The PDK used here is ASAP7 with modified .lib files: the timing, capacitance and power values were changed, while the .lef, .gds and wire RC files are unchanged. All results below are for the modified .lib, and differ from what the original PDK gives.

**src/rtl/matrix_ls_pkg.sv**
```systemverilog
// Shared types and sizing for the matrix load/store path between the LS unit and the scratchpad.
package matrix_ls_pkg;

  localparam int unsigned MAT_ROWS    = 4;
  localparam int unsigned MAT_ROW_W   = 64;
  localparam int unsigned SPAD_ADDR_W = 11;
  localparam int unsigned MRF_REG_W   = 5;
  localparam int unsigned STRIDE_W    = 32;
  localparam int unsigned LS_W        = 2;
  localparam int unsigned ROW_IDX_W   = $clog2(MAT_ROWS);

  typedef enum logic [LS_W-1:0] {
    LS_NONE  = 2'b00,
    LS_LOAD  = 2'b01,
    LS_STORE = 2'b10
  } matls_op_t;

  typedef enum logic [1:0] {
    IDLE,
    REQ,
    DONE
  } mls_state_t;

  // Request fields the responder keeps for the whole matrix walk
  typedef struct packed {
    matls_op_t              op;
    logic [MRF_REG_W-1:0]   rd;
  } mls_cmd_t;

  function automatic logic is_mem_op(input logic [LS_W-1:0] ls);
    return (ls == LS_LOAD) || (ls == LS_STORE);
  endfunction

endpackage

```
**src/rtl/mls_addr_gen.sv**
```systemverilog
// Row counter and running scratchpad address for one strided matrix walk.
module mls_addr_gen
  import matrix_ls_pkg::*;
(
  input  logic                   clk,
  input  logic                   rst,
  input  logic                   load,
  input  logic                   advance,
  input  logic [SPAD_ADDR_W-1:0] base,
  input  logic [SPAD_ADDR_W-1:0] stride,
  output logic [SPAD_ADDR_W-1:0] addr,
  output logic [ROW_IDX_W-1:0]   row,
  output logic                   last
);

  logic [SPAD_ADDR_W-1:0] stride_q;

  // Address arithmetic wraps naturally at the scratchpad size
  always_ff @(posedge clk or posedge rst) begin
    if (rst) begin
      addr     <= '0;
      row      <= '0;
      stride_q <= '0;
    end else if (load) begin
      addr     <= base;
      row      <= '0;
      stride_q <= stride;
    end else if (advance) begin
      addr     <= addr + stride_q;
      row      <= row + ROW_IDX_W'(1);
    end
  end

  assign last = (row == ROW_IDX_W'(MAT_ROWS - 1));

endmodule

```
**src/rtl/scratchpad_ls_responder.sv**
```systemverilog
// Scratchpad-side responder: walks MAT_ROWS strided SRAM rows per LS request and signals completion on mhit.
module scratchpad_ls_responder
  import matrix_ls_pkg::*;
(
  input  logic                   CLK,
  input  logic                   RST,
  input  logic                   req_valid,
  input  logic [LS_W-1:0]        req_ls,
  input  logic [MRF_REG_W-1:0]   req_rd,
  input  logic [SPAD_ADDR_W-1:0] req_addr,
  input  logic [STRIDE_W-1:0]    req_stride,
  output logic                   mhit,
  output logic                   busy,
  output logic                   sram_ren,
  output logic                   sram_wen,
  output logic [SPAD_ADDR_W-1:0] sram_addr,
  output logic [MAT_ROW_W-1:0]   sram_wdata,
  input  logic [MAT_ROW_W-1:0]   sram_rdata,
  input  logic                   sram_ack,
  output logic [MRF_REG_W-1:0]   mrf_reg,
  output logic [ROW_IDX_W-1:0]   mrf_row,
  output logic                   mrf_wen,
  output logic [MAT_ROW_W-1:0]   mrf_wdata,
  input  logic [MAT_ROW_W-1:0]   mrf_rdata
);

  mls_state_t             state, next_state;
  mls_cmd_t               cmd_q;
  logic                   gen_load, gen_advance, gen_last;
  logic [SPAD_ADDR_W-1:0] gen_addr;
  logic [ROW_IDX_W-1:0]   gen_row;

  // Only the low address bits of the stride matter: the address space wraps
  logic unused_stride_bits;
  assign unused_stride_bits = ^req_stride[STRIDE_W-1:SPAD_ADDR_W];

  mls_addr_gen u_addr_gen (
    .clk     (CLK),
    .rst     (RST),
    .load    (gen_load),
    .advance (gen_advance),
    .base    (req_addr),
    .stride  (req_stride[SPAD_ADDR_W-1:0]),
    .addr    (gen_addr),
    .row     (gen_row),
    .last    (gen_last)
  );

  always_ff @(posedge CLK or posedge RST) begin
    if (RST) state <= IDLE;
    else     state <= next_state;
  end

  always_ff @(posedge CLK or posedge RST) begin
    if (RST)           cmd_q <= '0;
    else if (gen_load) cmd_q <= '{op: matls_op_t'(req_ls), rd: req_rd};
  end

  // Strobes and data paths are live only while REQ; everything else parks at zero
  always_comb begin
    next_state  = state;
    gen_load    = 1'b0;
    gen_advance = 1'b0;
    mhit        = 1'b0;
    busy        = 1'b0;
    sram_ren    = 1'b0;
    sram_wen    = 1'b0;
    sram_addr   = '0;
    sram_wdata  = '0;
    mrf_reg     = '0;
    mrf_row     = '0;
    mrf_wen     = 1'b0;
    mrf_wdata   = '0;
    case (state)
      IDLE: begin
        if (req_valid && is_mem_op(req_ls)) begin
          gen_load   = 1'b1;
          next_state = REQ;
        end
      end
      REQ: begin
        busy      = 1'b1;
        sram_addr = gen_addr;
        mrf_reg   = cmd_q.rd;
        mrf_row   = gen_row;
        if (cmd_q.op == LS_LOAD) begin
          sram_ren  = 1'b1;
          mrf_wen   = sram_ack;
          mrf_wdata = sram_rdata;
        end else begin
          sram_wen   = 1'b1;
          sram_wdata = mrf_rdata;
        end
        if (sram_ack) begin
          if (gen_last) next_state  = DONE;
          else          gen_advance = 1'b1;
        end
      end
      DONE: begin
        busy = 1'b1;
        mhit = 1'b1;
        // Initiator must drop req_valid before a new request can be seen
        if (!req_valid) next_state = IDLE;
      end
      default: next_state = IDLE;
    endcase
  end

endmodule

```
**config.mk**
```make
export PLATFORM = asap7
export DESIGN_NAME = scratchpad_ls_responder
export DESIGN_NICKNAME = d
export VERILOG_FILES = /design/src/rtl/matrix_ls_pkg.sv /design/src/rtl/mls_addr_gen.sv /design/src/rtl/scratchpad_ls_responder.sv
export SDC_FILE = /design/constraint.sdc
export NUM_CORES = 1
export LEC_CHECK = 0
export BUFFER_PORTS_ARGS = -buffer_cell BUFx2_ASAP7_75t_R
export CORE_UTILIZATION = 42
export CORNER = TC
export DETAILED_ROUTE_END_ITERATION = 16
export PLACE_DENSITY = 0.84
export SYNTH_ARGS = -nofsm -noshare
export SYNTH_HDL_FRONTEND = slang
export SYNTH_HIERARCHICAL = 1
export SYNTH_MINIMUM_KEEP_SIZE = 0
export SYNTH_SLANG_ARGS = --single-unit
export TC_NLDM_LIB_FILES = /design/modified/asap7sc7p5t_AO_RVT_TT_nldm_211120.lib /design/modified/asap7sc7p5t_INVBUF_RVT_TT_nldm_220122.lib /design/modified/asap7sc7p5t_OA_RVT_TT_nldm_211120.lib /design/modified/asap7sc7p5t_SIMPLE_RVT_TT_nldm_211120.lib /design/modified/asap7sc7p5t_SEQ_RVT_TT_nldm_220123.lib
```
**constraint.sdc**
```tcl
# times in ps, capacitances in fF
create_clock -name CLK -period 345 [get_ports CLK]
set_clock_uncertainty 15 [all_clocks]
set_input_delay 69 -clock CLK [delete_from_list [all_inputs] [get_ports CLK]]
set_output_delay 69 -clock CLK [all_outputs]
set_load 0.5 [all_outputs]
```
**asap7_excerpts/config.mk**
```make
# Some lines of asap7/config.mk
# A value set with ?= is a default, which the design's own settings replace.
export DONT_USE_CELLS          = *x1p*_ASAP7* *xp*_ASAP7*
export DONT_USE_CELLS          += SDF* ICG*
export IO_PLACER_H             ?= M4
export IO_PLACER_V             ?= M5
export PLACE_DENSITY ?= 0.60
export MIN_ROUTING_LAYER       ?= M2
export MIN_CLK_ROUTING_LAYER   ?= M4
export MAX_ROUTING_LAYER       ?= M7
```
**asap7_excerpts/tech.lef**
```lef
# Some lines of asap7/lef/asap7_tech_1x_201209.lef
LAYER M1
  TYPE ROUTING ;
  DIRECTION VERTICAL ;
  PITCH 0.036 ;
  WIDTH 0.018 ;
END M1
LAYER M2
  TYPE ROUTING ;
  DIRECTION HORIZONTAL ;
  WIDTH 0.018 ;
  PITCH 0.045 0.036 ;
END M2
LAYER M3
  TYPE ROUTING ;
  DIRECTION VERTICAL ;
  PITCH 0.036 ;
  WIDTH 0.018 ;
END M3
LAYER M4
  TYPE ROUTING ;
  DIRECTION HORIZONTAL ;
  PITCH 0.048 ;
  WIDTH 0.024 ;
END M4
LAYER M5
  TYPE ROUTING ;
  DIRECTION VERTICAL ;
  PITCH 0.048 ;
  WIDTH 0.024 ;
END M5
LAYER M6
  TYPE ROUTING ;
  DIRECTION HORIZONTAL ;
  PITCH 0.064 ;
  WIDTH 0.032 ;
END M6
LAYER M7
  TYPE ROUTING ;
  DIRECTION VERTICAL ;
  PITCH 0.064 ;
  WIDTH 0.032 ;
  TYPE ROUTING ;
  DIRECTION VERTICAL ;
END M7
# Some lines of asap7/lef/asap7sc7p5t_28_R_1x_220121a.lef
SITE asap7sc7p5t
  CLASS CORE ;
  SIZE 0.054 BY 0.270 ;
END asap7sc7p5t
```
**asap7_excerpts/setRC.tcl**
```tcl
# Some lines of asap7/setRC.tcl
# Resistance in kohm and capacitance in fF, per um of wire. Final timing uses extracted values instead.
set_layer_rc -layer M2 -resistance 4.62311E-02 -capacitance 1.84542E-01
set_layer_rc -layer M3 -resistance 3.63251E-02 -capacitance 1.53955E-01
set_layer_rc -layer M4 -resistance 2.03083E-02 -capacitance 1.89434E-01
set_layer_rc -layer M5 -resistance 1.93005E-02 -capacitance 1.71593E-01
set_layer_rc -layer M6 -resistance 1.18619E-02 -capacitance 1.76146E-01
set_layer_rc -layer M7 -resistance 1.25311E-02 -capacitance 1.47030E-01
set_wire_rc -signal -resistance 3.23151E-02 -capacitance 1.73323E-01
set_wire_rc -clock -resistance 5.13971E-02 -capacitance 1.44549E-01
```
**asap7_excerpts/modified/cells.lib**
```liberty
/* modified .lib (not the original values) */
/* Excerpt of the modified library that the flow read. It holds, for a selection of cell families,
   the type with the most instances after synthesis of run 1. It also covers part of the worst setup
   path after layout of run 1. Some of that path's arcs have their delay table, with only the index
   points near the path's slews and loads. Further tables are examples, with their first few index
   points only. All files have the units and conditions of the first. Other cells, attributes and
   tables are omitted. */
/* /design/modified/asap7sc7p5t_AO_RVT_TT_nldm_211120.lib (modified) */
library (asap7sc7p5t_AO_RVT_TT_nldm_211120) {
  delay_model : table_lookup;
  capacitive_load_unit (1,ff);
  leakage_power_unit : "1pW";
  time_unit : "1ps";
  voltage_unit : "1V";
  nom_voltage : 0.7;
  lu_table_template (delay_template_7x7_x1) {
    variable_1 : input_net_transition;
    variable_2 : total_output_net_capacitance;
  }
  cell (AO21x1_ASAP7_75t_R) {
    area : 0.08748;
    leakage_power () {
      value : 69.1598;
    }
    pin (Y) {
      direction : output;
      function : "(A1 * A2) + (B)";
      max_capacitance : 46.08;
      timing () {
        related_pin : "A1";
        timing_sense : positive_unate;
        timing_type : combinational;
        cell_rise (delay_template_7x7_x1) {
          index_1 ("5, 10");
          index_2 ("0.72, 1.44");
          values ( \
            "16.9968, 20.3328", \
            "18.1262, 21.4606" \
          );
        }
      }
    }
    pin (A1) {
      direction : input;
      capacitance : 0.472621;
      rise_capacitance : 0.472621;
      fall_capacitance : 0.465357;
    }
    pin (A2) {
      direction : input;
      capacitance : 0.484517;
      rise_capacitance : 0.484517;
      fall_capacitance : 0.484168;
    }
    pin (B) {
      direction : input;
      capacitance : 0.485126;
      rise_capacitance : 0.479833;
      fall_capacitance : 0.485126;
    }
  }
}
/* /design/modified/asap7sc7p5t_INVBUF_RVT_TT_nldm_220122.lib (modified) */
library (asap7sc7p5t_INVBUF_RVT_TT_nldm_211120) {
  lu_table_template (delay_template_7x7_x1) {
    variable_1 : input_net_transition;
    variable_2 : total_output_net_capacitance;
  }
  power_lut_template (power_template_7x7_x1) {
    variable_1 : input_transition_time;
    variable_2 : total_output_net_capacitance;
  }
  cell (BUFx2_ASAP7_75t_R) {
    area : 0.0729;
    leakage_power () {
      value : 90.0412;
    }
    pin (Y) {
      direction : output;
      function : "A";
      max_capacitance : 92.16;
      timing () {
        related_pin : "A";
        timing_sense : positive_unate;
        timing_type : combinational;
        cell_rise (delay_template_7x7_x1) {
          index_1 ("10, 20");
          index_2 ("1.44, 2.88, 5.76");
          values ( \
            "14.7718, 17.3342, 22.1371", \
            "17.322, 19.9017, 24.5974" \
          );
        }
      }
      internal_power () {
        related_pin : "A";
        rise_power (power_template_7x7_x1) {
          index_1 ("5, 10");
          index_2 ("1.44, 2.88");
          values ( \
            "0.220717, 0.231272", \
            "0.216088, 0.225767" \
          );
        }
      }
    }
    pin (A) {
      direction : input;
      capacitance : 0.512908;
      rise_capacitance : 0.512908;
      fall_capacitance : 0.512861;
    }
  }
  cell (BUFx6f_ASAP7_75t_R) {
    area : 0.1458;
    pin (Y) {
      direction : output;
      function : "A";
      max_capacitance : 184.32;
      timing () {
        related_pin : "A";
        timing_sense : positive_unate;
        timing_type : combinational;
        cell_rise (delay_template_7x7_x1) {
          index_1 ("10, 20");
          index_2 ("11.52, 23.04, 46.08");
          values ( \
            "18.0141, 24.2124, 36.3241", \
            "20.571, 26.7638, 38.8094" \
          );
        }
      }
    }
    pin (A) {
      direction : input;
      capacitance : 1.15476;
      rise_capacitance : 1.15362;
      fall_capacitance : 1.15476;
    }
  }
  cell (INVx1_ASAP7_75t_R) {
    area : 0.04374;
    leakage_power () {
      value : 33.2532;
    }
    pin (Y) {
      direction : output;
      function : "!A";
      max_capacitance : 46.08;
      timing () {
        related_pin : "A";
        timing_sense : negative_unate;
        timing_type : combinational;
        cell_rise (delay_template_7x7_x1) {
          index_1 ("5, 10");
          index_2 ("0.72, 1.44, 2.88");
          values ( \
            "4.97315, 7.0857, 11.2144", \
            "6.26354, 8.36345, 12.4653" \
          );
        }
      }
    }
    pin (A) {
      direction : input;
      capacitance : 0.42775;
      rise_capacitance : 0.42775;
      fall_capacitance : 0.427556;
    }
  }
}
/* /design/modified/asap7sc7p5t_OA_RVT_TT_nldm_211120.lib (modified) */
library (asap7sc7p5t_OA_RVT_TT_nldm_211120) {
  lu_table_template (delay_template_7x7_x1) {
    variable_1 : input_net_transition;
    variable_2 : total_output_net_capacitance;
  }
  cell (OA21x2_ASAP7_75t_R) {
    area : 0.10206;
    leakage_power () {
      value : 163.596;
    }
    pin (Y) {
      direction : output;
      function : "(A1 * B) + (A2 * B)";
      max_capacitance : 92.16;
      timing () {
        related_pin : "A1";
        timing_sense : positive_unate;
        timing_type : combinational;
        cell_rise (delay_template_7x7_x1) {
          index_1 ("5, 10");
          index_2 ("1.44, 2.88");
          values ( \
            "19.9832, 23.4771", \
            "21.424, 24.9156" \
          );
        }
      }
    }
    pin (A1) {
      direction : input;
      capacitance : 0.488122;
      rise_capacitance : 0.481488;
      fall_capacitance : 0.488122;
    }
    pin (A2) {
      direction : input;
      capacitance : 0.514704;
      rise_capacitance : 0.513853;
      fall_capacitance : 0.514704;
    }
    pin (B) {
      direction : input;
      capacitance : 0.503936;
      rise_capacitance : 0.503936;
      fall_capacitance : 0.497298;
    }
  }
}
/* /design/modified/asap7sc7p5t_SIMPLE_RVT_TT_nldm_211120.lib (modified) */
library (asap7sc7p5t_SIMPLE_RVT_TT_nldm_211120) {
  lu_table_template (delay_template_7x7_x1) {
    variable_1 : input_net_transition;
    variable_2 : total_output_net_capacitance;
  }
  power_lut_template (power_template_7x7_x1) {
    variable_1 : input_transition_time;
    variable_2 : total_output_net_capacitance;
  }
  cell (AND2x2_ASAP7_75t_R) {
    area : 0.08748;
    pin (Y) {
      direction : output;
      function : "(A * B)";
      max_capacitance : 92.16;
      timing () {
        related_pin : "B";
        timing_sense : positive_unate;
        timing_type : combinational;
        cell_rise (delay_template_7x7_x1) {
          index_1 ("40, 80, 160, 320");
          index_2 ("1.44, 2.88");
          values ( \
            "27.7263, 31.2093", \
            "34.129, 37.6499", \
            "42.5464, 46.261", \
            "52.7508, 56.9832" \
          );
        }
      }
    }
    pin (A) {
      direction : input;
      capacitance : 0.323828;
      rise_capacitance : 0.323828;
      fall_capacitance : 0.314969;
    }
    pin (B) {
      direction : input;
      capacitance : 0.352636;
      rise_capacitance : 0.352437;
      fall_capacitance : 0.352636;
    }
  }
  cell (AND2x4_ASAP7_75t_R) {
    area : 0.1458;
    leakage_power () {
      value : 191.727;
    }
    pin (Y) {
      direction : output;
      function : "(A * B)";
      max_capacitance : 184.32;
      internal_power () {
        related_pin : "B";
        rise_power (power_template_7x7_x1) {
          index_1 ("5, 10");
          index_2 ("2.88, 5.76, 11.52");
          values ( \
            "0.280479, 0.293992, 0.306933", \
            "0.27428, 0.286957, 0.300002" \
          );
        }
      }
    }
    pin (A) {
      direction : input;
      capacitance : 0.685289;
      rise_capacitance : 0.685289;
      fall_capacitance : 0.670094;
    }
    pin (B) {
      direction : input;
      capacitance : 0.660899;
      rise_capacitance : 0.660252;
      fall_capacitance : 0.660899;
    }
  }
  cell (AND4x1_ASAP7_75t_R) {
    area : 0.10206;
    pin (Y) {
      direction : output;
      function : "(A * B * C * D)";
      max_capacitance : 46.08;
      timing () {
        related_pin : "D";
        timing_sense : positive_unate;
        timing_type : combinational;
        cell_rise (delay_template_7x7_x1) {
          index_1 ("20, 40, 80, 160");
          index_2 ("0.72, 1.44, 2.88");
          values ( \
            "30.4526, 34.3982, 41.0257", \
            "32.9234, 36.9211, 43.5718", \
            "36.6372, 40.7112, 47.5153", \
            "42.1047, 46.3533, 53.349" \
          );
        }
      }
    }
    pin (A) {
      direction : input;
      capacitance : 0.398395;
      rise_capacitance : 0.39762;
      fall_capacitance : 0.398395;
    }
    pin (B) {
      direction : input;
      capacitance : 0.370189;
      rise_capacitance : 0.370189;
      fall_capacitance : 0.362583;
    }
    pin (C) {
      direction : input;
      capacitance : 0.368034;
      rise_capacitance : 0.368034;
      fall_capacitance : 0.35918;
    }
    pin (D) {
      direction : input;
      capacitance : 0.380412;
      rise_capacitance : 0.380412;
      fall_capacitance : 0.371717;
    }
  }
  cell (MAJx2_ASAP7_75t_R) {
    area : 0.13122;
    leakage_power () {
      value : 163.212;
    }
    pin (Y) {
      direction : output;
      function : "(A * B) + (A * C) + (B * C)";
      max_capacitance : 92.16;
      timing () {
        related_pin : "A";
        timing_sense : positive_unate;
        timing_type : combinational;
        cell_rise (delay_template_7x7_x1) {
          index_1 ("5, 10");
          index_2 ("1.44, 2.88, 5.76");
          values ( \
            "16.791, 19.7705, 24.8295", \
            "17.934, 20.9076, 25.9663" \
          );
        }
      }
    }
    pin (A) {
      direction : input;
      capacitance : 0.436261;
      rise_capacitance : 0.435995;
      fall_capacitance : 0.436261;
    }
    pin (B) {
      direction : input;
      capacitance : 0.823228;
      rise_capacitance : 0.816702;
      fall_capacitance : 0.823228;
    }
    pin (C) {
      direction : input;
      capacitance : 0.700077;
      rise_capacitance : 0.700077;
      fall_capacitance : 0.69947;
    }
  }
  cell (NAND2x1_ASAP7_75t_R) {
    area : 0.08748;
    leakage_power () {
      value : 43.793;
    }
    pin (Y) {
      direction : output;
      function : "(!A) + (!B)";
      max_capacitance : 46.08;
      timing () {
        related_pin : "A";
        timing_sense : negative_unate;
        timing_type : combinational;
        cell_rise (delay_template_7x7_x1) {
          index_1 ("5, 10, 20");
          index_2 ("0.72, 1.44, 2.88");
          values ( \
            "6.12249, 7.87137, 11.2825", \
            "7.13457, 8.94086, 12.3406", \
            "9.29291, 11.0652, 14.507" \
          );
        }
      }
    }
    pin (A) {
      direction : input;
      capacitance : 0.752539;
      rise_capacitance : 0.752539;
      fall_capacitance : 0.725018;
    }
    pin (B) {
      direction : input;
      capacitance : 0.752652;
      rise_capacitance : 0.751521;
      fall_capacitance : 0.752652;
    }
  }
  cell (NOR2x1_ASAP7_75t_R) {
    area : 0.08748;
    leakage_power () {
      value : 41.852;
    }
    pin (Y) {
      direction : output;
      function : "(!A * !B)";
      max_capacitance : 46.08;
      timing () {
        related_pin : "A";
        timing_sense : negative_unate;
        timing_type : combinational;
        cell_rise (delay_template_7x7_x1) {
          index_1 ("5, 10, 20");
          index_2 ("0.72, 1.44");
          values ( \
            "8.9263, 11.6247", \
            "10.3724, 13.0921", \
            "12.6685, 15.6948" \
          );
        }
      }
    }
    pin (A) {
      direction : input;
      capacitance : 0.690938;
      rise_capacitance : 0.664983;
      fall_capacitance : 0.690938;
    }
    pin (B) {
      direction : input;
      capacitance : 0.701854;
      rise_capacitance : 0.701854;
      fall_capacitance : 0.70015;
    }
  }
  cell (OR2x2_ASAP7_75t_R) {
    area : 0.08748;
    leakage_power () {
      value : 91.6135;
    }
    pin (Y) {
      direction : output;
      function : "(A) + (B)";
      max_capacitance : 92.16;
      timing () {
        related_pin : "A";
        timing_sense : positive_unate;
        timing_type : combinational;
        cell_rise (delay_template_7x7_x1) {
          index_1 ("5, 10, 20");
          index_2 ("1.44, 2.88");
          values ( \
            "11.401, 13.4798", \
            "12.488, 14.5767", \
            "14.563, 16.6248" \
          );
        }
      }
    }
    pin (A) {
      direction : input;
      capacitance : 0.390172;
      rise_capacitance : 0.381503;
      fall_capacitance : 0.390172;
    }
    pin (B) {
      direction : input;
      capacitance : 0.400988;
      rise_capacitance : 0.400988;
      fall_capacitance : 0.40006;
    }
  }
  cell (TIEHIx1_ASAP7_75t_R) {
    area : 0.04374;
    leakage_power () {
      value : 0.455953;
    }
    pin (H) {
      direction : output;
      function : "1";
    }
  }
  cell (XOR2x2_ASAP7_75t_R) {
    area : 0.16038;
    leakage_power () {
      value : 148.363;
    }
    pin (Y) {
      direction : output;
      function : "(A * !B) + (!A * B)";
      max_capacitance : 92.16;
      timing () {
        related_pin : "A";
        timing_sense : positive_unate;
        timing_type : combinational;
        when : "!B";
        cell_rise (delay_template_7x7_x1) {
          index_1 ("5, 10, 20");
          index_2 ("1.44, 2.88, 5.76");
          values ( \
            "12.7665, 14.9317, 18.6424", \
            "13.4351, 15.5987, 19.3094", \
            "14.6747, 16.8283, 20.526" \
          );
        }
      }
    }
    pin (A) {
      direction : input;
      capacitance : 0.672211;
      rise_capacitance : 0.612577;
      fall_capacitance : 0.672211;
    }
    pin (B) {
      direction : input;
      capacitance : 0.709583;
      rise_capacitance : 0.709583;
      fall_capacitance : 0.703966;
    }
  }
}
/* /design/modified/asap7sc7p5t_SEQ_RVT_TT_nldm_220123.lib (modified) */
library (asap7sc7p5t_SEQ_RVT_TT_nldm_220123) {
  lu_table_template (delay_template_7x7) {
    variable_1 : input_net_transition;
    variable_2 : total_output_net_capacitance;
  }
  power_lut_template (passive_power_template_7x1) {
    variable_1 : input_transition_time;
  }
  cell (DFFASRHQNx1_ASAP7_75t_R) {
    area : 0.37908;
    leakage_power () {
      value : 207.76;
    }
    pin (QN) {
      direction : output;
      function : "IQN";
      max_capacitance : 46.08;
      timing () {
        related_pin : "CLK";
        timing_sense : non_unate;
        timing_type : rising_edge;
        cell_rise (delay_template_7x7) {
          index_1 ("10, 20, 40");
          index_2 ("11.52, 23.04");
          values ( \
            "57.8144, 83.116", \
            "59.6728, 84.8886", \
            "62.7275, 88.0297" \
          );
        }
      }
    }
    pin (CLK) {
      direction : input;
      capacitance : 0.439754;
      rise_capacitance : 0.439754;
      fall_capacitance : 0.438041;
      internal_power () {
        when : "(!D * !RESETN * !SETN * !QN)";
        rise_power (passive_power_template_7x1) {
          index_1 ("5, 10, 20");
          values ( \
            "0.18691, 0.184876, 0.18146" \
          );
        }
      }
    }
    pin (D) {
      direction : input;
      capacitance : 0.533595;
      rise_capacitance : 0.533595;
      fall_capacitance : 0.530817;
    }
    pin (RESETN) {
      direction : input;
      capacitance : 0.7028;
      rise_capacitance : 0.7028;
      fall_capacitance : 0.700458;
    }
    pin (SETN) {
      direction : input;
      capacitance : 1.02548;
      rise_capacitance : 1.02338;
      fall_capacitance : 1.02548;
    }
    ff (IQN,IQNN) {
      clear : "!SETN";
      clocked_on : "CLK";
      next_state : "!D";
      preset : "!RESETN";
    }
  }
}
```
(results with the modified .lib)
# [After elaboration in Yosys (flattened, before gate mapping)]
# Index checks and enable logic that the tools add are counted.
[op_classes] n_addsub=2 n_eq_ne=10 n_mux=29 n_reduce_logical=6
[ops] cell="$mux W64" n=4
[ops] cell="$mux W11" n=3
[ops] cell="$mux W2" n=7
[ops] cell="$mux W1" n=13
[ops] cell="$add A11 B11 Y11" n=1
[ops] cell="$ne A2 B2 Y1 const B" n=4
[ops] cell="$eq A2 B1 Y1 const B" n=3
[ops] cell="$eq A2 B2 Y1 const B" n=3
[ops] cell="$pmux W2 S3" n=1
[ops] cell="$mux W5" n=1
[ops] cell="$reduce_and A4 Y1" n=1
[ops] cell="$add A2 B1 Y2 const B" n=1
[ops] cell="$logic_not A2 Y1" n=1
[ops] cell="$reduce_bool A2 Y1" n=1
[ops] cell="$reduce_or A2 Y1" n=1
[ops] cell="$logic_and A1 B1 Y1" n=1
[ops] cell="$logic_or A1 B1 Y1" n=1
[totals] ff_bits=33 input_bits=182 output_inout_bits=151 word_cells=53

# [Longest topological paths before layout]
# Gate-level depths: netlist of run 1.
[depth] depth_word=6 ltp_mapped=10 ltp_nobuf=8

# [Hierarchy]
# Netlist of run 1, hierarchy kept.
[modules_own_cells] mod="scratchpad_ls_responder" n_inst=1 cells_per_inst=236 area_each_um2=28.489 seq_area_each_um2=3.412
[modules_own_cells] mod="mls_addr_gen" n_inst=1 cells_per_inst=177 area_each_um2=24.290 seq_area_each_um2=9.098

# [Worst setup path after synthesis of run 1]
# No wires, ideal clock.
[synth_path] path_kind="flip-flop to flip-flop" from="register u_addr_gen.addr[0]" to="register u_addr_gen.addr[10]" setup_ps=10.0 arrival_ps=227.7 t_required_ps=320.0 path_slack_ps=92.3 path_stages_with_launch=10 path_buffers=1 synth_period_minus_slack_ps=252.7 cell_sequence="DFFASRHQNx1 > NOR2x1 > FAx1 > MAJx2 > MAJx3 > OA21x2 > OA221x2 > XNOR2x2 > AO221x1 > BUFx2"
[synth_via] elab_chain_cells=3
[synth_rtl] element="from (decl)" line_no="mls_addr_gen.sv:11" source="output logic [SPAD_ADDR_W-1:0] addr,"
[synth_rtl] element="from (signal assigned)" line_no="mls_addr_gen.sv:25" source="addr <= base;"
[synth_rtl] element="from (signal assigned)" line_no="mls_addr_gen.sv:29" source="addr <= addr + stride_q;"
[synth_rtl] element="$add A11 B11 Y11" line_no="mls_addr_gen.sv:29"
[synth_rtl] element="$mux W11" line_no="mls_addr_gen.sv:28" source="end else if (advance) begin"
[synth_rtl] element="$mux W11" line_no="mls_addr_gen.sv:24" source="end else if (load) begin"
# Every way passes these cells. The select of a mux whose other input is x is not followed.
# A chain may end at the register's enable or synchronous reset.

# [Worst setup path after layout of run 1]
[layout_path] from="register state[1]" to="output port mrf_wdata[14]"
[layout_via] elab_chain_cells=2
[layout_rtl] element="from (decl)" line_no="scratchpad_ls_responder.sv:27" source="mls_state_t state, next_state;"
[layout_rtl] element="from (signal assigned)" line_no="scratchpad_ls_responder.sv:51" source="else state <= next_state;"
[layout_rtl] element="$eq A2 B1 Y1" line_no="scratchpad_ls_responder.sv:74" source="case (state)"
[layout_rtl] element="$mux W64" line_no="scratchpad_ls_responder.sv:74"
[layout_rtl] element="to (decl)" line_no="scratchpad_ls_responder.sv:23" source="output logic [MAT_ROW_W-1:0] mrf_wdata,"
# Every way passes these cells.

# [The excerpt's cells in the synthesized netlist of run 1]
[synth_cells_by_type] cell_type="AND2x4" n=88 total_area_um2=12.830
[synth_cells_by_type] cell_type="AND2x2" n=49 total_area_um2=4.287
[synth_cells_by_type] cell_type="BUFx2" n=38 total_area_um2=2.770
[synth_cells_by_type] cell_type="INVx1" n=35 total_area_um2=1.531
[synth_cells_by_type] cell_type="DFFASRHQNx1" n=33 total_area_um2=12.510
[synth_cells_by_type] cell_type="OA21x2" n=22 total_area_um2=2.245
[synth_cells_by_type] cell_type="NAND2x1" n=20 total_area_um2=1.750
[synth_cells_by_type] cell_type="AO21x1" n=16 total_area_um2=1.400
[synth_cells_by_type] cell_type="BUFx6f" n=10 total_area_um2=1.458
[synth_cells_by_type] cell_type="XOR2x2" n=9 total_area_um2=1.443
[synth_cells_by_type] cell_type="OR2x2" n=7 total_area_um2=0.612
[synth_cells_by_type] cell_type="MAJx2" n=5 total_area_um2=0.656
[synth_cells_by_type] cell_type="NOR2x1" n=5 total_area_um2=0.437
[synth_cells_by_type] cell_type="AND4x1" n=2 total_area_um2=0.204
[synth_cells_by_type] cell_type="TIEHIx1" n=2 total_area_um2=0.087
[synth_cells_by_type] cell_type="types not in the excerpt (18)" n=72 total_area_um2=8.558
[synth_cells_by_type] cell_type="all cells" n=413 total_area_um2=52.780

# [Slew, load and delay along the final worst setup path of run 1]
# Extracted parasitics: loads include the wires, and delays are computed at the effective capacitance, not at the whole load.
[layout_path_start] path_kind="flip-flop to output port" launch_clock_arrival_ps=42.2
[layout_path_arcs] cell_type="DFFASRHQNx1" pins="CLK to QN" edges="rise to rise" wire_delay_in_ps=0.0 input_transition_ps=16.3 load_fF=13.70 cell_delay_ps=61.0 t_out_ps=103.2
[layout_path_arcs] cell_type="AND4x1" pins="D to Y" edges="rise to rise" wire_delay_in_ps=6.5 input_transition_ps=79.0 load_fF=1.29 cell_delay_ps=39.7 t_out_ps=149.5
[layout_path_arcs] cell_type="BUFx6f" pins="A to Y" edges="rise to rise" wire_delay_in_ps=0.1 input_transition_ps=19.4 load_fF=41.73 cell_delay_ps=23.3 t_out_ps=173.0
[layout_path_arcs] cell_type="AND2x2" pins="B to Y" edges="rise to rise" wire_delay_in_ps=26.9 input_transition_ps=96.0 load_fF=0.73 cell_delay_ps=34.0 t_out_ps=233.8
[layout_path_arcs] cell_type="BUFx2" pins="A to Y" edges="rise to rise" wire_delay_in_ps=0.1 input_transition_ps=10.9 load_fF=0.84 cell_delay_ps=13.9 t_out_ps=247.8
[layout_path_end] arrival_ps=247.9 t_required_ps=261.0 path_slack_ps=13.1

(results with the modified .lib)
==> flow_metrics.tcl, run 1 <==
set metrics [dict create \
    status "finished, final reports clean" \
    diodes 0 \
    hp-class "register to register" \
    setup_violations 0 \
    synth_area_sq_um 52.8 \
    ys_seq_elements 33 \
    period_needed_ps 332 \
    die-area_sq_um 175 \
    worstSetupStartpointType "register" \
    ctsHoldBuffers 0 \
    drc_errors 0 \
    synth.distinct_cells 33 \
    num_io_pins 333 \
    drive_gt1_share_pct 73.6 \
    grt_pass1_vias 4729 \
    use_m2_pct 20.3 \
    rsz0062_at_grt "no" \
    syn2layout_area_growth_pct 43.9 \
    max-clock-path-buffers 2 \
    relSlewSlack_pct 56.8 \
    gp_congestion 0.626 \
    cp-end-kind "output port" \
    dp.cells 790 \
    p_switching_mw 0.461 \
    grt_pass1_wl_um 2610 \
    p_int_mw 0.857 \
    m4_usage_pct 7.30 \
    totalWireLength_um 1790 \
    worst_slack_ps 13.1 \
    cts.sinks 33 \
    numCtsBuffers 5 \
    post-dp-hpwl_um 1570 \
    synth_flop_cell "DFFASRHQNx1" \
    power_frac_seq_pct 14.9 \
    layout_commonest_cell "BUFx2" \
    fp.dieW_um 13.2 \
    power.share.switching_pct 35.0 \
    ant_nets 0 \
    yosysWarnings 33 \
    tns_ps 0 \
    fin_util_pct 61.4 \
    arrival_ps 248 \
    vias 5002 \
    p_leak_nw 48.3 \
    clk_latency_ps 42 \
    drt-m2-wl_um 517 \
    syn_avg_cell_area_sq_um 0.128 \
    mostFrequentLayoutCells "BUFx2 (311), AND2x4 (88), AND2x2 (49), INVx1 (35)" \
    worstMarginPinSlew_ps 138 \
    drv_slew 0 \
    placed_area_sq_um 75.0 \
    pwr-share-clk_pct 7.6 \
    die_y_um 13.2 \
    power_density_mw_per_mm2 17300 \
    grt_overflow_total 0 \
    htreeDepth 2 \
    yosysSeqAreaShare_pct 23.7 \
    track_usage_pct 12.0 \
    fmax_mhz 3010 \
    period_share_pct 96.2 \
    tritoncts "done" \
    avgRoutedWirePerCell_um 2.24 \
    place_ws_ps 54.4 \
    nets 898 \
    drtIter0Drc 59 \
    drt_first_pass_iters 3 \
    path_max_fanout 66 \
    p_comb_share_pct 77.5 \
    ir_worst_vdd_v 0.00988 \
    io_buffer_count 311 \
    coreArea_sq_um 124 \
    start_util_pct 42.7 \
    post_drt_via_cell_ratio 6.27 \
    hold_ws_ps 20.7 \
    async_flop_share_pct 100 \
    grt_use_m3_pct 25.7 \
    busiest_layer "M3" \
    nFillCells 620 \
    finalHoldViolations 0 \
    wl_m4_um 249 \
    cap_violations 0 \
    cts_root_buf "BUFx4" \
    clk_pin_slew_worst_paths_ps 17 \
    power.total_mw 1.32 \
    postCtsResizedCells 0 \
    wl_m3_um 871 \
    cts_setup_buffers 0 \
    fin_area_sq_um 76.0 \
    critPathKind "register to output port" \
    rows 41 \
    crit_required_ps 261 \
    fin_cells 798 \
    grt_max_degree 67 \
    syn_inst 413 \
]
-- critical path, stage by stage (launching register included) --
cell and delay (ps):
DFFASRHQNx1 61, AND4x1 40, BUFx6f 23, AND2x2 34
BUFx2 14
-- cells in the mapped netlist (6+ instances only) --
cell type | number | share of area [%]
AO21x1 | 16 | 2.7
XOR2x2 | 9 | 2.7
NAND2x1 | 20 | 3.3
AND3x1 | 24 | 4.0
AND2x2 | 49 | 8.1
AND2x4 | 88 | 24
OR3x1 | 7 | 1.2
XNOR2x2 | 8 | 2.4
DFFASRHQNx1 | 33 | 24
BUFx2 | 38 | 5.2
OA211x2 | 6 | 1.3
INVx1 | 35 | 2.9
BUFx6f | 10 | 2.8
OR2x2 | 7 | 1.2
OA21x2 | 22 | 4.3
-- routing by layer --
layer / up-vias / part of all wire (%)
M5: 0 / 8.5
M1: 1839 / -
M6: 0 / 0
M2: 2530 / 29
M3: 442 / 49
M4: 191 / 14
M7: - / 0
-- sequential cells by signal, summed over array words and instances (netlist names) --
register             count
cmd_q                    7
state                    2
u_addr_gen/addr         11
u_addr_gen/row           2
u_addr_gen/stride_q     11
-- power by group through the flow --
stage | combinational [mW] | clock (mW) | sequential [mW]
2_1_floorplan | 0.837 | 0 | 0.185
3_3_place_gp | 1.01 | 0 | 0.196
3_5_place_dp | 1.02 | 0 | 0.199
4_1_cts | 1.03 | 0.102 | 0.196
5_1_grt | 1.07 | 0.105 | 0.202
6_report | 1.02 | 0.0999 | 0.197
-- final timing paths --
path / from / to / cells past startpoint / slack (ps)
max in group asynchronous: RST / u_addr_gen/addr[10]$_DFFE_PP0P_ / 2 / 237
min in group asynchronous: RST / state[1]$_DFFE_PP0P_ / 2 / 30
worst max-delay path: state[1]$_DFFE_PP0P_ / mrf_wdata[14] / 4 / 13
worst max register to register: state[1]$_DFFE_PP0P_ / u_addr_gen/stride_q[1]$_DFFE_PP0P_ / 7 / 60
worst min-delay path: cmd_q[6]$_DFFE_PP0P_ / cmd_q[6]$_DFFE_PP0P_ / 1 / 21
worst min register to register: cmd_q[6]$_DFFE_PP0P_ / cmd_q[6]$_DFFE_PP0P_ / 1 / 21
-- area by class of cell --
class / count / area (sq um) / share of cell area [%]
Tie cell: 33 / 1.44 / 1.90
Multi-Input combinational cell: 290 / 33.9 / 44.6
Inverter: 37 / 1.65 / 2.17
Clock inverter: 2 / 0.146 / 0.192
Clock buffer: 6 / 0.831 / 1.09
Tap cell: 82 / 2.39 / 3.15
Sequential cell: 33 / 12.5 / 16.5
Timing Repair Buffer: 315 / 23.1 / 30.5
-- cells by family (layout without fill, tap and decap cells) --
logic type | Yosys count | count (layout) | share of synthesized area, %
simple gates | 205 | 205 | 44.0
buf+inv | 88 | 360 | 12.0
other cells | 2 | 33 | 0.166
flops | 33 | 33 | 23.7
compound gates | 58 | 58 | 12.2
fa+ha+maj | 8 | 8 | 2.18
xor+xnor | 19 | 19 | 5.83
Power figures use the tool's default switching activity.
==> inputs of run 2 (changes only) <==
--- a/config.mk
+++ b/config.mk
@@ -5,11 +5,12 @@
 export SDC_FILE = /design/constraint.sdc
 export NUM_CORES = 1
 export LEC_CHECK = 0
+export ABC_AREA = 1
 export BUFFER_PORTS_ARGS = -buffer_cell BUFx2_ASAP7_75t_R
-export CORE_UTILIZATION = 42
+export CORE_UTILIZATION = 45
 export CORNER = TC
 export DETAILED_ROUTE_END_ITERATION = 16
-export PLACE_DENSITY = 0.84
+export PLACE_DENSITY = 0.85
 export SYNTH_ARGS = -nofsm -noshare
 export SYNTH_HDL_FRONTEND = slang
 export SYNTH_HIERARCHICAL = 1
(results with the modified .lib)
==> run 2 against run 1 <==
Clock-buffer cell count decreased by 1. Via count grew 12%. Critical path depth up 5. Largest power group unchanged.
==> flow_metrics.tcl, run 2 <==
set metrics [dict create \
    status "finished, final reports clean" \
    power.total_mw 1.30 \
    fp.dieW_um 13.7 \
    postCtsResizedCells 0 \
    synth_area_sq_um 61.3 \
    async_flop_share_pct 100 \
    hp-class "register to register" \
    yosysSeqAreaShare_pct 20.4 \
    worstSetupStartpointType "register" \
    coreArea_sq_um 132 \
    synth_top_cell_by_area "NAND2x1" \
    numCtsBuffers 5 \
    yosysWarnings 33 \
    wl_m3_um 663 \
    clk_latency_ps 42 \
    nets 1112 \
    layout_commonest_cell "BUFx2" \
    grt_pass1_vias 5210 \
    die-area_sq_um 187 \
    drv_slew 0 \
    hold-path-cell-count 3 \
    hold_ws_ps 21.8 \
    place_ws_ps 76.9 \
    track_usage_pct 11.5 \
    p_leak_nw 43.8 \
    drc_errors 0 \
    relSlewSlack_pct 54.1 \
    period_needed_ps 308 \
    worst_slack_ps 36.6 \
    grt_max_degree 39 \
    drtIter0Drc 111 \
    max-clock-path-buffers 2 \
    setup_violations 0 \
    drive_gt1_share_pct 52.7 \
    cap_violations 0 \
    crit_required_ps 261 \
    ant_nets 0 \
    yosysMostFrequentCell "NAND2x1" \
    avgRoutedWirePerCell_um 1.78 \
    syn_inst 598 \
    syn2layout_area_growth_pct 39.0 \
    vias 5604 \
    arrival_ps 224 \
    worst-r2r-cell-count 8 \
    period_share_pct 89.4 \
    rows 42 \
    seqCellArea_sq_um 12.5 \
    mostFrequentLayoutCells "BUFx2 (311), NAND2x1 (193), INVx1 (107), INVx2 (102)" \
    num_io_pins 333 \
    synth_flop_cell "DFFASRHQNx1" \
    post_drt_via_cell_ratio 5.53 \
    tritoncts "done" \
    nFillCells 725 \
    ctsHoldBuffers 0 \
    diodes 0 \
    path_max_fanout 35 \
    gp_congestion 0.604 \
    worstMarginPinSlew_ps 147 \
    totalWireLength_um 1800 \
    drt-m2-wl_um 584 \
    start_util_pct 46.6 \
    rsz0062_at_grt "no" \
    die_y_um 13.7 \
    finalHoldViolations 0 \
    ys_seq_elements 33 \
    ir_worst_vdd_v 0.00626 \
    synth_commonest_cells "NAND2x1 (193), INVx1 (106), INVx2 (101), DFFASRHQNx1 (33), NAND2x2 (30)" \
    cts.sinks 33 \
    synth_top_area_share_pct 27.5 \
    power_density_mw_per_mm2 15300 \
    synth.distinct_cells 30 \
    largestRegisters "u_addr_gen/addr (11), u_addr_gen/stride_q (11), cmd_q (7)" \
    cts_setup_buffers 0 \
    io_buffer_count 311 \
    tns_ps 0 \
    cp-end-kind "output port" \
    grt_pass1_wl_um 2640 \
    cts_root_buf "BUFx4" \
    htreeDepth 2 \
    synthTopCellsByArea "NAND2x1 (28%), DFFASRHQNx1 (20%), INVx2 (9.6%)" \
    critPathKind "register to output port" \
    grt_overflow_total 0 \
    multi_input_area_sq_um 33.1 \
    drt_first_pass_iters 3 \
    wl_m4_um 449 \
    syn_avg_cell_area_sq_um 0.103 \
    fmax_mhz 3240 \
    clk_pin_slew_worst_paths_ps 16 \
    post-dp-hpwl_um 1570 \
]
[run 2: per-stage QoR]
| stage | area [sq um] | utilization [%] | std cells |
|---|---|---|---|
| 6_report | 85.2 | 64.7 | 1014 |
| 5_1_grt | 85.2 | 64.7 | 1014 |
| 4_1_cts | 85.2 | 64.7 | 1014 |
| 3_5_place_dp | 84.5 | 64.2 | 1006 |
| 3_3_place_gp | 84.5 | 64.2 | 1006 |
| 2_1_floorplan | 62.7 | - | 629 |
[run 2: layout make-up]
class,count,area share [%]
multi-input cells,318,38.8
repair buffers,316,27.5
flip-flops and latches,33,14.7
inverters,222,13.7
well taps,84,2.88
tie cells,33,1.69
clock buffers,5,0.599
clock inverters,3,0.222
[run 2: path summary, 6_finish.rpt]
kind | from | endpoint | slack [ps]
worst min-delay path | cmd_q[0]$_DFFE_PP0P_ | cmd_q[0]$_DFFE_PP0P_ | 22
worst max-delay path | state[0]$_DFFE_PP0P_ | sram_wdata[58] | 37
max in group asynchronous | RST | u_addr_gen/stride_q[4]$_DFFE_PP0P_ | 235
worst max register to register | state[0]$_DFFE_PP0P_ | u_addr_gen/addr[4]$_DFFE_PP0P_ | 118
worst min register to register | cmd_q[0]$_DFFE_PP0P_ | cmd_q[0]$_DFFE_PP0P_ | 22
min in group asynchronous | RST | cmd_q[4]$_DFFE_PP0P_ | 29
[run 2: cell families after synthesis]
| kind of cell | Yosys count | synth area share (%) |
|---|---|---|
| xor gates and xnor gates | 14 | 3.73 |
| other | 2 | 0.143 |
| buffers and inverters | 245 | 25.5 |
| AOI/OAI and AO/OA | 31 | 5.45 |
| and+or+nand+nor | 268 | 43.5 |
| adders and majority gates | 5 | 1.21 |
| DFF | 33 | 20.4 |
[run 2: where the power goes]
group	total (mW)	switching (mW)	internal, mW
clock	0.0746	0.0379	0.0368
sequential	0.180	0.0449	0.135
combinational	1.05	0.539	0.509
[run 2: routing by layer]
layer	share of wire (%)	vias up	global-route usage, %
M4	25	142	9.36
M5	5.7	2	3.89
M1	-	2235	-
M3	37	573	18.8
M7	0	-	0
M2	32	2652	25.3
M6	0	0	0
[run 2: critical path, stage by stage, from the launching register on]
cell and delay, ps:
DFFASRHQNx1 38, INVx2 8, NAND2x2 7, INVx3 22, NAND2x2 8, INVx3 34, BUFx6f 32, NAND2x1 6
INVx1 6, BUFx2 13
==> inputs of run 3 (changes only) <==
--- a/config.mk
+++ b/config.mk
@@ -7,10 +7,13 @@
 export LEC_CHECK = 0
 export ABC_AREA = 1
 export BUFFER_PORTS_ARGS = -buffer_cell BUFx2_ASAP7_75t_R
-export CORE_UTILIZATION = 45
+export CELL_PAD_IN_SITES_DETAIL_PLACEMENT = 1
+export CELL_PAD_IN_SITES_GLOBAL_PLACEMENT = 2
+export CORE_ASPECT_RATIO = 0.5
+export CORE_UTILIZATION = 23
 export CORNER = TC
 export DETAILED_ROUTE_END_ITERATION = 16
-export PLACE_DENSITY = 0.85
+export PLACE_DENSITY = 0.84
 export SYNTH_ARGS = -nofsm -noshare
 export SYNTH_HDL_FRONTEND = slang
 export SYNTH_HIERARCHICAL = 1
(results with the modified .lib)
==> run 3 against run 2 <==
Die area up 82%. Setup slack better by 10 ps. Routed wire length is 5.8% higher. Global-route usage shrank 4.7 points. Clock power grew 42%. Via count down 2.1%. Utilization fell by 32 points. Critical endpoint is now sram_wdata[41]. Largest power group unchanged.
==> flow_metrics.tcl, run 3 (synthesized netlist as in run 2, its figures left out) <==
set metrics [dict create \
    drc_errors 0 \
    setup_violations 0 \
    coreArea_sq_um 261 \
    postCtsResizedCells 0 \
    wl_m3_um 835 \
    max-clock-path-buffers 2 \
    place_ws_ps 61.3 \
    arrival_ps 214 \
    status "finished, final reports clean" \
    critPathKind "register to output port" \
    start_util_pct 23.4 \
    hold-path-cell-count 3 \
    largestRegisters "u_addr_gen/addr (11), u_addr_gen/stride_q (11), cmd_q (7)" \
    hp-start "cmd_q[2]$_DFFE_PP0P_" \
    rows 42 \
    grt_pass1_wl_um 2930 \
    ctsHoldBuffers 0 \
    worstSetupStartpointType "register" \
    drive_gt1_share_pct 52.9 \
    path_max_fanout 23 \
    cp-end-kind "output port" \
    num_io_pins 333 \
    vias 5488 \
    post_drt_via_cell_ratio 5.40 \
    relSlewSlack_pct 52.1 \
    power.total_mw 1.33 \
    worst-r2r-cell-count 7 \
    die-area_sq_um 340 \
    tns_ps 0 \
    power_density_mw_per_mm2 15500 \
    layout_commonest_cell "BUFx2" \
    worstReg2RegEnd "u_addr_gen/addr[4]$_DFFE_PP0P_" \
    cap_violations 0 \
    drt-m2-wl_um 675 \
    post-dp-hpwl_um 1700 \
    die_y_um 13.5 \
    hp-class "register to register" \
    nets 1114 \
    drv_slew 0 \
    grt_pass1_vias 5716 \
    syn2layout_area_growth_pct 39.5 \
    period_share_pct 86.5 \
    track_usage_pct 6.73 \
    rsz0062_at_grt "no" \
    clk_latency_ps 36 \
    ir_worst_vdd_v 0.00441 \
    finalHoldViolations 0 \
    crit_required_ps 261 \
    tritoncts "done" \
    worstMarginPinSlew_ps 153 \
    hold_ws_ps 22.2 \
    htreeDepth 2 \
    cts_root_buf "BUFx8" \
    cts_setup_buffers 0 \
    hold_end "cmd_q[2]$_DFFE_PP0P_" \
    r2r_slack_ps 109 \
    period_needed_ps 298 \
    fin_cells 1016 \
    fmax_mhz 3350 \
    drtIter0Drc 75 \
    io_buffer_count 311 \
    cts.sinks 33 \
    dp.cells 1008 \
    ant_nets 0 \
    r2r-start "state[1]$_DFFE_PP0P_" \
    grt_overflow_total 0 \
    avgRoutedWirePerCell_um 1.88 \
    p_leak_nw 44.1 \
    wl_m4_um 171 \
    gp_congestion 0.584 \
    numCtsBuffers 5 \
    clk_pin_slew_worst_paths_ps 11 \
    worst_slack_ps 46.7 \
    drt_first_pass_iters 4 \
    fp.dieW_um 25.1 \
    mostFrequentLayoutCells "BUFx2 (311), NAND2x1 (193), INVx1 (106), INVx2 (103)" \
    grt_max_degree 40 \
    diodes 0 \
    totalWireLength_um 1910 \
]
run 3: cell types whose count changed in the layout (fill, tap and decap cells not counted):
cell and change:
INVx2 +1, BUFx6f -1, BUFx10 -1, BUFx4 -5, INVx1 -1, INVx4 -1
BUFx8 +5, BUFx3 +4, INVx3 +1
run 3: through the flow:
stage / util (%) / instance area (sq um)
floorplan: - / 62.7
global placement: 32.3 / 84.5
detailed placement: 32.3 / 84.5
CTS: 32.7 / 85.6
global route: 32.7 / 85.6
finish: 32.7 / 85.6
run 3: cell type report:
class	count	area, sq um
repair buffers	318	23.4
clock inverters	3	0.190
fillers	1757	176
multi-input cells	318	33.1
tie cells	33	1.44
flip-flops and latches	33	12.5
well taps	84	2.45
clock buffers	5	0.875
inverters	222	11.6
run 3: critical path: stages (launching register included):
cell	delay, ps
DFFASRHQNx1	38
INVx2	8
NAND2x2	7
INVx3	24
NAND2x2	8
INVx3	19
BUFx3	36
NAND2x1	8
INVx2	5
BUFx2	12
run 3: report_power, final:
part	leakage (nW)	total [mW]	internal, mW	switching (mW)
sequential	4.05	0.181	0.135	0.0458
clock	0.904	0.106	0.0659	0.0400
combinational	39.1	1.04	0.508	0.535
total	44.1	1.33	0.710	0.621
run 3: how the worst max path moves through the flow:
stage                         startpoint                        endpoint  slack (ps)  depth (start not counted)
finish              state[0]$_DFFE_PP0P_                  sram_wdata[41]          47                          9
detailed placement             req_ls[1]  u_addr_gen/addr[3]$_DFFE_PP0P_          61                          7
floorplan                      req_ls[1]  u_addr_gen/addr[2]$_DFFE_PP0P_         117                          8
global placement               req_ls[1]  u_addr_gen/addr[4]$_DFFE_PP0P_          61                          7
CTS                 state[0]$_DFFE_PP0P_                  sram_wdata[38]          44                          9
global route        state[0]$_DFFE_PP0P_                  sram_wdata[38]          31                          9
run 3: metal layers:
| layer | track usage [%] | up-vias |
|---|---|---|
| M3 | 13.3 | 379 |
| M5 | 4.00 | 2 |
| M6 | 0 | 2 |
| M1 | - | 2238 |
| M2 | 13.3 | 2640 |
| M4 | 2.49 | 227 |
| M7 | 0 | - |
